==> src/rtl/xbus_latch_pkg.sv <==
// Shared types and constants for the xbus read-latch sequencer.
package xbus_latch_pkg;

  localparam int unsigned SETTLE_CYCLES_DEF = 2;
  localparam int unsigned TIMEOUT_DEF       = 255;
  localparam int unsigned TIMER_W           = 8;
  localparam int unsigned SETTLE_W          = 4;

  typedef enum logic [2:0] {
    ST_IDLE     = 3'd0,
    ST_WAIT_ACK = 3'd1,
    ST_SETTLE   = 3'd2,
    ST_HOLD     = 3'd3,
    ST_PRESENT  = 3'd4,
    ST_OUT      = 3'd5
  } xbus_state_e;

  typedef struct packed {
    logic bus_req;
    logic hold_n;
    logic oenb_n;
    logic busy;
  } xbus_ctl_t;

  // Moore decode of the latch/bus controls for a given state.
  function automatic xbus_ctl_t state_ctl(input xbus_state_e st);
    xbus_ctl_t c;
    c = '{bus_req: 1'b0, hold_n: 1'b0, oenb_n: 1'b1, busy: 1'b1};
    case (st)
      ST_IDLE:     c.busy = 1'b0;
      ST_WAIT_ACK: begin c.bus_req = 1'b1; c.hold_n = 1'b1; end
      ST_SETTLE:   begin c.bus_req = 1'b1; c.hold_n = 1'b1; end
      ST_HOLD:     c.hold_n = 1'b0;
      ST_PRESENT:  c.oenb_n = 1'b0;
      ST_OUT:      c.oenb_n = 1'b0;
      default:     c.busy = 1'b0;
    endcase
    return c;
  endfunction

endpackage

==> src/rtl/xbus_ack_sync.sv <==
// Two-flop synchronizer for the bus acknowledge, synchronous reset to 0.
module xbus_ack_sync (
  input  logic clk,
  input  logic reset,
  input  logic d_i,
  output logic q_o
);

  logic meta_q;
  logic sync_q;

  always_ff @(posedge clk) begin
    if (reset) begin
      meta_q <= 1'b0;
      sync_q <= 1'b0;
    end else begin
      meta_q <= d_i;
      sync_q <= meta_q;
    end
  end

  assign q_o = sync_q;

endmodule

==> src/rtl/xbus_latch_ctl.sv <==
// Read sequencer driving a 74S373-style latch bank: request, settle, freeze, capture, hand off.
// Optional XBUS_LATCH_ACK_SYNC_EN routes bus_ack through a 2-flop synchronizer.
module xbus_latch_ctl
  import xbus_latch_pkg::*;
#(
  parameter int unsigned DATA_W        = 32,
  parameter int unsigned SETTLE_CYCLES = SETTLE_CYCLES_DEF,
  parameter int unsigned TIMEOUT       = TIMEOUT_DEF
) (
  input  logic              clk,
  input  logic              reset,
  input  logic              rd_req,
  output logic              bus_req,
  input  logic              bus_ack,
  output logic              lat_hold_n,
  output logic              lat_oenb_n,
  input  logic [DATA_W-1:0] lat_q,
  output logic [DATA_W-1:0] dat,
  output logic              dat_valid,
  input  logic              dat_ready,
  output logic              rd_err,
  output logic              busy
);

  logic ack_s;

`ifdef XBUS_LATCH_ACK_SYNC_EN
  xbus_ack_sync u_ack_sync (
    .clk   (clk),
    .reset (reset),
    .d_i   (bus_ack),
    .q_o   (ack_s)
  );
`else
  assign ack_s = bus_ack;
`endif

  xbus_state_e         state_q, state_d;
  logic [TIMER_W-1:0]  timer_q, timer_d;
  logic [SETTLE_W-1:0] settle_q, settle_d;
  logic [DATA_W-1:0]   dat_q, dat_d;
  logic                dat_valid_q;
  logic                rd_err_q, rd_err_d;
  xbus_ctl_t           ctl_q, ctl_d;

  always_comb begin
    state_d  = state_q;
    timer_d  = timer_q;
    settle_d = settle_q;
    dat_d    = dat_q;
    rd_err_d = 1'b0;
    case (state_q)
      ST_IDLE: begin
        if (rd_req && !ack_s) begin
          state_d = ST_WAIT_ACK;
          timer_d = '0;
        end
      end
      ST_WAIT_ACK: begin
        if (timer_q != '1) timer_d = timer_q + 1'b1;
        // Ack is checked first so a coincident timeout loses.
        if (ack_s) begin
          state_d  = ST_SETTLE;
          settle_d = '0;
        end else if (timer_q == TIMER_W'(TIMEOUT - 1)) begin
          state_d  = ST_IDLE;
          rd_err_d = 1'b1;
        end
      end
      ST_SETTLE: begin
        if (settle_q == SETTLE_W'(SETTLE_CYCLES - 1)) state_d = ST_HOLD;
        else settle_d = settle_q + 1'b1;
      end
      ST_HOLD:    state_d = ST_PRESENT;
      ST_PRESENT: begin
        state_d = ST_OUT;
        dat_d   = lat_q;
      end
      ST_OUT:     if (dat_ready) state_d = ST_IDLE;
      default:    state_d = ST_IDLE;
    endcase
    // Outputs are registered from the next state so they align with it.
    ctl_d = state_ctl(state_d);
  end

  always_ff @(posedge clk) begin
    if (reset) begin
      state_q     <= ST_IDLE;
      timer_q     <= '0;
      settle_q    <= '0;
      dat_q       <= '0;
      dat_valid_q <= 1'b0;
      rd_err_q    <= 1'b0;
      ctl_q       <= state_ctl(ST_IDLE);
    end else begin
      state_q     <= state_d;
      timer_q     <= timer_d;
      settle_q    <= settle_d;
      dat_q       <= dat_d;
      dat_valid_q <= (state_d == ST_OUT);
      rd_err_q    <= rd_err_d;
      ctl_q       <= ctl_d;
    end
  end

  assign bus_req    = ctl_q.bus_req;
  assign lat_hold_n = ctl_q.hold_n;
  assign lat_oenb_n = ctl_q.oenb_n;
  assign busy       = ctl_q.busy;
  assign dat        = dat_q;
  assign dat_valid  = dat_valid_q;
  assign rd_err     = rd_err_q;

endmodule

==> config.mk <==
export PLATFORM = asap7
export DESIGN_NAME = xbus_latch_ctl
export DESIGN_NICKNAME = d
export VERILOG_FILES = /design/src/rtl/xbus_latch_pkg.sv /design/src/rtl/xbus_ack_sync.sv /design/src/rtl/xbus_latch_ctl.sv
export SDC_FILE = /design/constraint.sdc
export NUM_CORES = 1
export LEC_CHECK = 0
export BUFFER_PORTS_ARGS = -buffer_cell BUFx2_ASAP7_75t_R
export CAP_MARGIN = 25
export CORE_MARGIN = 1
export CORE_UTILIZATION = 53
export CORNER = WC
export DETAILED_ROUTE_END_ITERATION = 8
export GPL_TIMING_DRIVEN = 0
export PLACE_DENSITY = 0.81
export SYNTH_ARGS = -nofsm -noshare
export SYNTH_HDL_FRONTEND = slang
export SYNTH_HIERARCHICAL = 1
export SYNTH_MINIMUM_KEEP_SIZE = 0
export SYNTH_SLANG_ARGS = --single-unit
==> constraint.sdc <==
# times in ps, capacitances in fF
create_clock -name clk -period 455 [get_ports clk]
set_clock_uncertainty 20 [all_clocks]
set_input_delay 45.5 -clock clk [delete_from_list [all_inputs] [get_ports clk]]
set_output_delay 45.5 -clock clk [all_outputs]
set_load 2 [all_outputs]
Word level (Yosys, flattened, before mapping)
Cells that the tools add are included.
- register bits: 52
- latch bits: 0
- memory bits (writable): 0
- bits in read-only memories: 0
- bits of input ports: 37
- output and inout port bits: 38
- word-level logic and storage cells: 56
- memories kept: 0
- add/subtract/negate cells: 2
- $mul: 0
- div/mod/pow operators: 0
- $lt $le $gt $ge: 0
- equal/unequal tests: 17
- shifts and indexed selects: 0
- mux-type cells: 16
- bitwise gates (word level): 1
- reductions and logical operators: 11
- operators with widths (operator ; count):
    $pmux W3 S6 ; 1
    $mux W8 ; 2
    $pmux W8 S2 ; 1
    $mux W3 ; 5
    $eq A3 B2 Y1 const B ; 4
    $eq A3 B3 Y1 const B ; 4
    $add A8 B1 Y8 const B ; 1
    $eq A8 B8 Y1 const B ; 1
    $mux W4 ; 2
    $ne A2 B2 Y1 const B ; 4
    $ne A8 B8 Y1 const B ; 1
    $pmux W4 S2 ; 1
    $eq A3 B1 Y1 const B ; 2
    $reduce_and A3 Y1 ; 2
    $reduce_or A5 Y1 ; 1
    $add A4 B1 Y4 const B ; 1
    $eq A4 B1 Y1 const B ; 1
    $mux W1 ; 4
    $reduce_bool A2 Y1 ; 2
    $reduce_or A2 Y1 ; 2
    $logic_not A3 Y1 ; 1
    $reduce_or A3 Y1 ; 1
    $logic_and A1 B1 Y1 ; 1
    $logic_not A1 Y1 ; 1
    $not A1 Y1 ; 1

Logic depth before layout (Yosys ltp)
Gate-level depths: netlist (run 1).
- word-level depth: 7
- gate-level depth with buffers: 7
- mapped depth without buffers: 5

Least setup slack after synthesis (run 1)
OpenSTA, ideal clock, no wires.
- path kind: register -> register
- start point: register state_q[0]
- end point: register dat_q[4], in the netlist dat[4]
- setup time: 27.6 ps
- data arrival time: 367.9 ps
- required time: 407.4 ps
- path slack: 39.6 ps
- stages on the path, launching flop included: 8
- buffers on the path: 3
- clock period less this slack: 415.4 ps
- cell sequence: DFFHQNx1 > INVx2 > OR3x1 > BUFx3 > BUFx3 > NAND2x1 > OA211x2 > BUFx2
- cells in the longest elaborated chain, start to end: 1
- RTL lines (element ; line ; RTL):
    start, declared ; xbus_latch_ctl.sv:38 ; xbus_state_e state_q, state_d;
    start signal, assigned ; xbus_latch_ctl.sv:96 ; state_q <= state_d;
    $eq A3 B3 Y1 ; xbus_latch_ctl.sv:52 ; case (state_q)
    end signal, assigned ; xbus_latch_ctl.sv:99 ; dat_q <= dat_d;
    end, declared ; xbus_latch_ctl.sv:41 ; logic [DATA_W-1:0] dat_q, dat_d;
Every way passes these cells.
A chain may end at the register's enable or synchronous reset.

Final worst setup path (run 1)
- start point: register timer_q[4]
- end point: register rd_err_q, in the netlist rd_err
- cells in the longest elaborated chain, start to end: 2
- RTL lines (element ; line ; RTL):
    start, declared ; xbus_latch_ctl.sv:39 ; logic [TIMER_W-1:0] timer_q, timer_d;
    start signal, assigned ; xbus_latch_ctl.sv:97 ; timer_q <= timer_d;
    $eq A8 B8 Y1 ; xbus_latch_ctl.sv:65 ; end else if (timer_q == TIMER_W'(TIMEOUT - 1)) begin
    $mux W1 ; xbus_latch_ctl.sv:65 ;
    end signal, assigned ; xbus_latch_ctl.sv:101 ; rd_err_q <= rd_err_d;
    end, declared ; xbus_latch_ctl.sv:43 ; logic rd_err_q, rd_err_d;
Every way passes these cells.

==> results.md, run 1 <==
- Outcome: completed
- Gr usage total: 7.94%
- Pwr Density: 4570 nW/um^2
- Comb power frac: 16.6%
- Max Freq: 2.27 GHz
- Vias post-DR: 2760
- Final period util: 96.7%
- Root buf cell: BUFx2
- H-tree Lvls: 2
- Reg power frac: 53.5%
- P_int: 161 uW
- Synth cell count leaders: INVx1 (53), DFFHQNx1 (52), BUFx2 (41)
- Clock share of power: 29.9%
- I/O pins: 75
- CTS Buffer Depth: 2
- Sw frac: 23.9%
- Detailed placement HPWL: 483 um
- Unique masters post-synth: 25
- Worst R2R Path Depth: 6
- CTS buffer count: 5
- IO Port Bufs: 74
- Gate Count Post-Synth: 296
- Die Width: 10.2 um
- GPL Wtd Cong: 0.492
- Gr ovfl total: 0
- Slew margin rel.: 70.8%
- Layout cell share with drive strength beyond 1: 53.0%
- Std cell rows: 30
- Tmin final: 440 ps
- Pre-antenna DRT Iters: 3
- RSZ-0062 raised after global routing: false
- #FFs+latches synth: 52
- Cell area after synthesis: 35.6 um^2
- Die area: 104 um^2
- Post-route ant nets: 0
- Syn_nets: 333
- Core footprint: 66.0 um^2
- CP startpoint kind: register
- Switch Pwr: 50.9 uW
- Fin. Hold Viols: 0
- Most frequent cell after synthesis: INVx1
- Vias in the first global route: 2567
- First-pass GRT wire length: 1080 um
- CP required: 508 ps
- Fraction of registers with async set/reset: 0%
- Ys flop type: DFFHQNx1
- Residual DRC count: 0
- Syn Area/Cell: 0.120 um^2
- Post-synth top area share: 42.6%
- Biggest cell delay along the critical path: 117 ps
- Worst-path cell chain: OR4x1, OR5x1, OR4x1, BUFx2, INVx1, BUFx2
- Max Cap Viol: 0
- Sequential fraction of the synthesis area: 42.6%
- Synth warn: 32
- Setup crit start: timer_q[4]
- Worst setup path end: rd_err
- DR WL/cell: 1.42 um
- Synth-to-Final Area Change: 30.8%
- Synth area leaders: DFFHQNx1 (43%), OA211x2 (12%), NAND2x1 (9.3%)
- Yosys top cell by area: DFFHQNx1
- Clk slew on worst S/H paths: 71 ps
- Initial core utilization: 53.9%
- Setup TNS: 0 ps
- Clk sinks: 52
- Hold slack: 6.17 ps
- Leak: 0.692 uW
- CTS tree: done
- Max FO, Critical Path: 5
- Reg2reg start: timer_q[4]
- Nature of the critical path endpoint: register
- Final wirelength: 677 um
- Final setup viols: 0
- Antenna cells: 0
- DR vias/cell: 5.79
- Peak VDD IR: 2280 uV
- R2R Setup Slk: 15 ps
- R2R Path End: rd_err
- CP Class: register to register
- Final Net Count: 453
- Worst Max-Slew Pin Slew: 93.4 ps
- Clock Latency Late Sink: 85 ps
- Worst path arrival time: 493 ps
- Slew Limit Fails: 0
- HP Class: input pin to register
- Die Span Y: 10.2 um
- Critical path's slowest cell: DFFHQNx1
- Number of gates resized after CTS: 0
- Pin count of the biggest net entering global routing: 16
- Iter 0 DRT Violations: 69
==> layout make-up <==
cell class / instances / area [um^2]
Buffer: 45 / 3.40
Clock buffer: 8 / 0.991
Fill cell: 348 / 19.5
Inverter: 54 / 2.38
Multi-Input combinational cell: 145 / 14.7
Sequential cell: 52 / 15.2
Tap cell: 60 / 1.75
Timing Repair Buffer: 113 / 8.24
==> routing by layer <==
| metal | track usage [%] | share of wire [%] | up-vias | wire length [um] |
|---|---|---|---|---|
| M2 | 18.5 | 38 | 1428 | 259 |
| M7 | 0 | 0 | - | 0 |
| M3 | 15.1 | 48 | 121 | 325 |
| M1 | - | - | 1171 | - |
| M5 | 2.77 | 4.6 | 0 | 31 |
| M6 | 0 | 0 | 0 | 0 |
| M4 | 2.38 | 9.0 | 40 | 61 |
==> registers in the layout, summed over array words and instances (netlist names) <==
| name | cells |
|---|---|
| dat_valid | 1 |
| settle_q | 4 |
| timer_q | 8 |
| dat | 32 |
| lat_hold_n | 1 |
| lat_oenb_n | 1 |
| state_q | 3 |
| rd_err | 1 |
| busy | 1 |
==> per-stage QoR <==
step           utilization [%]  setup slack, ps  power, uW  cells  cell area [um^2]
2_1_floorplan                -             39.6        140    296              35.6
3_3_place_gp              64.7             13.9        149    430              42.7
3_5_place_dp              64.7             10.2        149    430              42.7
4_1_cts                   67.1             16.5        210    446              44.3
5_1_grt                   70.5           0.0186        218    477              46.6
6_report                  70.5             15.1        213    477              46.6
==> cell families after synthesis <==
| family | share of synthesized area, % |
|---|---|
| AOI/OAI and AO/OA | 20.3 |
| DFF | 42.6 |
| buffers and inverters | 16.2 |
| and+or+nand+nor | 20.9 |
==> cells in the final DEF (no fill, tap or decap) <==
cell / Yosys / layout
BUFx2: 41 / 160
INVx1: 53 / 53
DFFHQNx1: 52 / 52
NAND2x1: 38 / 38
OA211x2: 36 / 36
OR3x1: 10 / 10
OAI21x1: 9 / 9
OA21x2: 8 / 8
NOR2x1: 7 / 7
OR4x1: 6 / 6
AOI21x1: 5 / 5
AO21x1: 5 / 5
AND3x1: 5 / 5
OR2x2: 4 / 4
AND2x2: 3 / 3
BUFx3: 3 / 3
AND4x1: 2 / 2
OR5x1: 2 / 2
BUFx6f: 1 / 1
OR4x2: 1 / 1
INVx2: 1 / 1
AO221x1: 1 / 1
NAND3x1: 1 / 1
NOR2x2: 1 / 1
OR3x2: 1 / 1
BUFx4f: 0 / 1
BUFx24: 0 / 1
==> how the worst min path moves through the flow <==
| stage | start | end | slack (ps) | cells after the start |
|---|---|---|---|---|
| finish | lat_q[8] | dat[8] | 6 | 3 |
| global placement | timer_q[3] | timer_q[3] | 62 | 1 |
| CTS | lat_q[10] | dat[10] | 0.5 | 3 |
| floorplan | bus_ack | rd_err | 36 | 2 |
| global route | lat_q[8] | dat[8] | 0.7 | 3 |
| detailed placement | timer_q[3] | timer_q[3] | 64 | 1 |
==> worst max-delay path: cells and delay by family (launching register included) <==
kind	cells	cell delay, ps
and+or+nand+nor	3	225
buffers and inverters	3	66
DFF	1	117
==> power by group through the flow <==
stage / sequential, uW / clock [uW] / combinational [uW]
floorplan: 118 / 0 / 21.3
global placement: 119 / 0 / 30.1
detailed placement: 119 / 0 / 30.4
CTS: 114 / 64.7 / 31.6
global route: 114 / 67.1 / 36.9
finish: 114 / 63.7 / 35.2
==> what timing repair did <==
| item | in CTS | in global routing |
|---|---|---|
| setup buffers | 1 | 0 |
| hold endpoints to repair | 7 | 31 |
| hold buffers | 7 | 31 |
| endpoints found under the setup margin | 9 | 0 |
(Power assumes the default switching activity.)
==> inputs of run 2 (changes only) <==
--- a/config.mk
+++ b/config.mk
@@ -12,9 +12,7 @@
 export CORNER = WC
 export DETAILED_ROUTE_END_ITERATION = 8
 export GPL_TIMING_DRIVEN = 0
-export PLACE_DENSITY = 0.81
+export PLACE_DENSITY = 0.89
 export SYNTH_ARGS = -nofsm -noshare
 export SYNTH_HDL_FRONTEND = slang
-export SYNTH_HIERARCHICAL = 1
-export SYNTH_MINIMUM_KEEP_SIZE = 0
 export SYNTH_SLANG_ARGS = --single-unit
==> run 2 against run 1 <==
Sequential power about the same. Via count increased by 4.7%. Utilization increased by 0.15 points. Largest power group unchanged. Sequential cell count unchanged.
==> results.md, run 2 <==
- Outcome: completed
- Layout cell share with drive strength beyond 1: 53.3% (+0.34 points)
- Post-route ant nets: 0 (unchanged)
- Vias in the first global route: 2666 (+3.9%)
- M2 wire length: 263 um (+1.5%)
- Iter 0 DRT Violations: 78 (+13%)
- IO Port Bufs: 74 (unchanged)
- RSZ-0062 raised after global routing: false
- Final core occ: 70.7% (+0.15 points)
- Syn Area/Cell: 0.120 um^2 (unchanged)
- CP required: 511 ps (+3 ps)
- Most frequent cell after synthesis: INVx1
- Sw frac: 25.3% (+1.4 points)
- HP Class: input pin to register
- Max FO, Critical Path: 5 (unchanged)
- Placed cell area: 42.7 um^2 (unchanged)
- Non-filler cells in the finished layout: 480 (+0.63%)
- Final Net Count: 456 (+0.66%)
- Commonest cells after routing, fill and taps aside: BUFx2 (162), INVx1 (53), DFFHQNx1 (52), NAND2x1 (38), OA211x2 (36)
- H-tree Lvls: 2 (unchanged)
- Gr ovfl total: 0 (unchanged)
- Vias post-DR: 2891 (+4.7%)
- R2R Setup Slk: 11 ps (-4 ps)
- Die Span Y: 10.2 um (unchanged)
- Slew margin rel.: 70.3% (-0.54 points)
- Nature of the critical path endpoint: register
- I/O pins: 75 (unchanged)
- CTS Buffer Depth: 2 (unchanged)
- Slew Limit Fails: 0 (unchanged)
- CP Class: register to register
- DR vias/cell: 6.02 (+4.1%)
- M4 WL post-DR: 73 um (+20%)
- Cell area after synthesis: 35.6 um^2 (unchanged)
- Final setup viols: 0 (unchanged)
- Synth cell count leaders: INVx1 (53), DFFHQNx1 (52), BUFx2 (41)
- P_int: 155 uW (-3.6%)
- Dpl cells: 430 (unchanged)
- CTS buffer count: 5 (unchanged)
- Clk sinks: 52 (unchanged)
- Peak VDD IR: 1710 uV (-25%)
- Unique masters post-synth: 25 (unchanged)
- Detailed placement HPWL: 520 um (+7.5%)
- Hold slack: 10.3 ps (+4.10 ps)
- Switch Pwr: 52.8 uW (+3.9%)
- Yosys top cell by area: DFFHQNx1
- Max Freq: 2.25 GHz (-1.0%)
- Clk slew on worst S/H paths: 73 ps (+2 ps)
- #FFs+latches synth: 52 (unchanged)
- Max Cap Viol: 0 (unchanged)
- Post-route cell area: 46.7 um^2 (+0.22%)
- Core footprint: 66.0 um^2 (unchanged)
- First-pass GRT wire length: 1130 um (+5.0%)
- Syn_nets: 333 (unchanged)
- Clock share of power: 28.3% (-1.6 points)
- Commonest non-fill, non-tap cell in the layout: BUFx2
- Fraction of registers with async set/reset: 0% (unchanged)
- Reg power frac: 54.5% (+1.0 points)
- Die area: 104 um^2 (unchanged)
- Max reg flops: 32 (unchanged)
- Worst Max-Slew Pin Slew: 95.1 ps (+1.73 ps)
- CTS tree: done
- Synth-to-Final Area Change: 31.1%
- Die Width: 10.2 um (unchanged)
- Gr usage total: 8.45% (+0.51 points)
- Synth warn: 1 (-97%)
- GPL Wtd Cong: 0.501 (+1.8%)
- Leak: 0.694 uW (+0.18%)
- Ys flop type: DFFHQNx1
- Sequential fraction of the synthesis area: 42.6% (unchanged)
- Root buf cell: BUFx2
- Fin. Hold Viols: 0 (unchanged)
- Pwr Density: 4470 nW/um^2 (-2.0%)
- Residual DRC count: 0 (unchanged)
- Final period util: 97.7% (+0.98 points)
- DR WL/cell: 1.51 um (+6.7%)
- Tmin final: 444 ps (+4.45 ps)
- Initial core utilization: 53.9% (unchanged)
- Pre-antenna DRT Iters: 4 (+1)
- Detail Route M3 WL: 357 um (+9.8%)
- Worst path arrival time: 500 ps (+7 ps)
- Comb power frac: 17.2% (+0.6 points)
- Synth area leaders: DFFHQNx1 (43%), OA211x2 (12%), NAND2x1 (9.3%)
- Clock Latency Late Sink: 88 ps (+3 ps)
- Pin count of the biggest net entering global routing: 17 (+1)
- Std cell rows: 30 (unchanged)
- CP startpoint kind: register
- Final wirelength: 727 um (+7.4%)
- Post-synth top area share: 42.6% (unchanged)
- Setup TNS: 0 ps (unchanged)
- Antenna cells: 0 (unchanged)
- Gate Count Post-Synth: 296 (unchanged)
[run 2: layout make-up]
type	count	area, um^2
Fill cell	312	19.4
Sequential cell	52	15.2
Multi-Input combinational cell	145	14.7
Timing Repair Buffer	116	8.46
Buffer	45	3.40
Inverter	54	2.38
Tap cell	60	1.75
Clock buffer	7	0.773
Clock inverter	1	0.102
[run 2: what timing repair did]
| item | 4_1_cts | 5_1_grt |
|---|---|---|
| setup buffers | 1 | 2 |
| gates resized for setup | 0 | 0 |
| pin swaps | 0 | 0 |
| hold endpoints to repair | 26 | 12 |
| setup endpoints to repair | 18 | 1 |
| hold buffers | 27 | 12 |
[run 2: per-layer routing]
metal  share of wire, %  GRT usage (%)
M2                   36           17.8
M3                   49           17.7
M4                   10           2.74
M5                  4.3           2.81
M6                    0              0
M7                    0              0
[run 2: stage by stage]
stage	power, uW	worst slack, ps
after detailed placement	149	9.70
after global placement	149	12.7
final	209	10.6
after floorplan	140	39.6
after CTS	208	13.6
after global routing	214	1.86
[run 2: final timing paths]
check,start,to,cells after the start
worst max-delay path,timer_q[4],rd_err,6
worst min-delay path,reset,timer_q[5],4
worst max register to register,timer_q[4],rd_err,6
worst min register to register,timer_q[3],timer_q[3],1
[run 2: power groups by stage]
stage / Combinational (uW) / Clock, uW / Sequential, uW
global placement: 30.1 / 0 / 119
finish: 35.9 / 59.0 / 114
detailed placement: 30.5 / 0 / 119
CTS: 34.0 / 59.7 / 114
global route: 37.5 / 62.3 / 114
floorplan: 21.3 / 0 / 118
[run 2: cell families (layout without fill, tap and decap cells)]
group / after synthesis / after routing / synth area share, %
AO/OA/AOI/OAI: 64 / 64 / 20.3
buffers and inverters: 99 / 223 / 16.2
flip-flops: 52 / 52 / 42.6
AND/OR/NAND/NOR: 81 / 81 / 20.9
[run 2: worst max-delay path, cell delays in order, from the launching register on]
cell and delay [ps]:
DFFHQNx1 118, OR4x1 70, OR5x1 92, OR4x1 65
BUFx2 31, INVx1 11, BUFx2 24
==> inputs of run 3 (changes only) <==
--- a/config.mk
+++ b/config.mk
@@ -5,14 +5,15 @@
 export SDC_FILE = /design/constraint.sdc
 export NUM_CORES = 1
 export LEC_CHECK = 0
+export ABC_AREA = 1
 export BUFFER_PORTS_ARGS = -buffer_cell BUFx2_ASAP7_75t_R
 export CAP_MARGIN = 25
 export CORE_MARGIN = 1
-export CORE_UTILIZATION = 53
+export CORE_UTILIZATION = 55
 export CORNER = WC
 export DETAILED_ROUTE_END_ITERATION = 8
 export GPL_TIMING_DRIVEN = 0
-export PLACE_DENSITY = 0.89
+export PLACE_DENSITY = 0.9
 export SYNTH_ARGS = -nofsm -noshare
 export SYNTH_HDL_FRONTEND = slang
 export SYNTH_SLANG_ARGS = --single-unit
==> run 3 against run 2 <==
Sequential power about the same. Highest routed layer unchanged. Critical endpoint is now timer_q[0]. Routed wire length decreased by 3.9%. Cell count increased by 3.3%.
==> results.md, run 3 <==
- Final wirelength: 699 um (-3.9%)
- Outcome: completed
- Clk sinks: 52 (unchanged)
- Slew margin rel.: 65.2% (-5.1 points)
- Peak VDD IR: 1360 uV (-20%)
- Synth warn: 1 (unchanged)
- Worst R2R Path Depth: 8 (+2)
- Max Cap Viol: 0 (unchanged)
- Die Width: 10.7 um (+5.1%)
- Nature of the critical path endpoint: register
- Fraction of registers with async set/reset: 0% (unchanged)
- CP required: 501 ps (-9 ps)
- Syn_nets: 384 (+15%)
- Cell area after synthesis: 41.8 um^2 (+17%)
- Final period util: 87.0% (-11 points)
- CTS tree: done
- Vias post-DR: 2785 (-3.7%)
- H-tree Lvls: 2 (unchanged)
- Sequential fraction of the synthesis area: 36.3% (-6.3 points)
- Post-route ant nets: 0 (unchanged)
- R2R Path End: timer_q[0]
- Tmin final: 396 ps (-48.6 ps)
- Residual DRC count: 0 (unchanged)
- Vias in the first global route: 2811 (+5.4%)
- Slew Limit Fails: 0 (unchanged)
- Root buf cell: BUFx2
- Synth-to-Final Area Change: 19.6%
- Placed cell area: 48.9 um^2 (+14%)
- Worst Max-Slew Pin Slew: 111 ps (+16.3 ps)
- CTS buffer count: 5 (unchanged)
- Initial core utilization: 57.8% (+3.9 points)
- CP Class: register to register
- R2R Setup Slk: 59 ps (+49 ps)
- DR vias/cell: 5.61 (-6.8%)
- GPL Wtd Cong: 0.545 (+8.8%)
- Setup TNS: 0 ps (unchanged)
- Ys flop type: DFFHQNx1
- #FFs+latches synth: 52 (unchanged)
- Core footprint: 72.3 um^2 (+9.5%)
- Synth area leaders: DFFHQNx1 (36%), BUFx6f (12%), NAND2x1 (10%)
- Pre-antenna DRT Iters: 2 (-2)
- Reg2reg start: state_q[0]
- Commonest non-fill, non-tap cell in the layout: BUFx2
- Post-synth top area share: 36.3% (-6.3 points)
- Final core occ: 69.2% (-1.5 points)
- Iter 0 DRT Violations: 52 (-33%)
- Unique masters post-synth: 25 (unchanged)
- Worst setup path end: timer_q[0]
- First-pass GRT wire length: 1160 um (+1.9%)
- Synth cell count leaders: INVx1 (90), DFFHQNx1 (52), NAND2x1 (48)
- Leak: 0.806 uW (+16%)
- Layout cell share with drive strength beyond 1: 43.3% (-10 points)
- DR WL/cell: 1.41 um (-7.0%)
- Commonest cells after routing, fill and taps aside: BUFx2 (96), INVx1 (90), DFFHQNx1 (52), NAND2x1 (48), BUFx6f (34)
- Final setup viols: 0 (unchanged)
- Std cell rows: 31 (+3.3%)
- Worst path arrival time: 442 ps (-58 ps)
- Max Freq: 2.53 GHz (+12%)
- Pwr Density: 3700 nW/um^2 (-17%)
- Clk slew on worst S/H paths: 74 ps (about the same)
- I/O pins: 75 (unchanged)
- Gate Count Post-Synth: 347 (+17%)
- RSZ-0062 raised after global routing: false
- HP Class: input pin to register
- CTS Buffer Depth: 2 (unchanged)
- Gr usage total: 7.87% (-0.59 points)
- Post-route cell area: 50.0 um^2 (+7.1%)
- Setup crit start: state_q[0]
- Most frequent cell after synthesis: INVx1
- Power, Total: 185 uW (-11%)
- Die area: 115 um^2 (+11%)
- Detailed placement HPWL: 553 um (+6.4%)
- Gr ovfl total: 0 (unchanged)
- Clock Latency Late Sink: 89 ps (about the same)
- Final Net Count: 470 (+3.1%)
- Max reg flops: 32 (unchanged)
- Syn Area/Cell: 0.121 um^2 (+0.18%)
- Hold slack: 6.98 ps (-3.28 ps)
- Max FO, Critical Path: 9 (+4)
- Antenna cells: 0 (unchanged)
- Die Span Y: 10.7 um (+5.1%)
- Fin. Hold Viols: 0 (unchanged)
- Yosys top cell by area: DFFHQNx1
- IO Port Bufs: 73 (-1.4%)
- Pin count of the biggest net entering global routing: 17 (unchanged)
- CP startpoint kind: register
[run 3: cell count changes in the layout (fill, tap and decap cells not counted), sizes merged, moves of 3 or more]
cell	change
NAND2	+11
AO21	-4
INV	+41
OR4	-7
OR2	-4
NOR2	+7
OR3	-10
NAND3	+8
OAI21	+3
BUF	-35
XOR2	+3
AOI21	+7
OA211	-4
[run 3: logic make-up after synthesis]
group | synth area share, %
buffers and inverters | 24.4
and+or+nand+nor | 20.5
AOI/OAI and AO/OA | 17.6
DFF | 36.3
xor gates and xnor gates | 1.15
[run 3: how the worst min path moves through the flow]
stage | startpoint | endpoint | cells past startpoint
after floorplan | reset | timer_q[1] | 2
after global placement | reset | timer_q[1] | 2
after detailed placement | reset | timer_q[1] | 2
after CTS | bus_ack | state_q[1] | 4
after global routing | bus_ack | state_q[1] | 4
final | bus_ack | state_q[1] | 4
[run 3: cell type report]
class                   instances  area (um^2)
plain buffers                  48         6.02
clock buffers                   6        0.437
clock inverters                 2        0.190
fillers                       393         22.3
inverters                      94         4.18
multi-input cells             153         16.4
flip-flops and latches         52         15.2
well taps                      62         1.81
repair buffers                 79         5.76
[run 3: report_power, final]
group / switching (uW) / total (uW) / internal [uW] / leakage [uW]
Sequential: 1.26 / 111 / 109 / 0.132
Clock: 34.8 / 47.7 / 12.8 / 0.00884
Combinational: 14.2 / 27.1 / 12.2 / 0.665
Total: 50.3 / 185 / 134 / 0.806
[run 3: metal layers]
layer / track usage (%) / part of all wire [%] / wire length [um]
M2: 15.2 / 35 / 243
M3: 16.6 / 50 / 347
M4: 2.78 / 9.7 / 68
M5: 3.64 / 5.6 / 39
M6: 0 / 0 / 0
M7: 0 / 0 / 0
[run 3: what timing repair did]
action | 4_1_cts | 5_1_grt
hold buffers | 6 | 0
endpoints found under the hold margin | 4 | 0
setup buffers | 0 | 0
resized for setup | 0 | 0
[run 3: per-stage QoR]
step           instances  setup slack, ps
2_1_floorplan        347             89.7
3_3_place_gp         482             73.1
3_5_place_dp         482             70.3
4_1_cts              496             57.4
5_1_grt              496             45.0
6_report             496             59.2
[run 3: critical path, stage by stage (launching register included)]
cell and delay, ps:
DFFHQNx1 120, INVx3 30, AND3x1 45, BUFx6f 38
OAI21x1 22, BUFx6f 39, NAND2x1 21, OAI21x1 20
NOR2x1 17
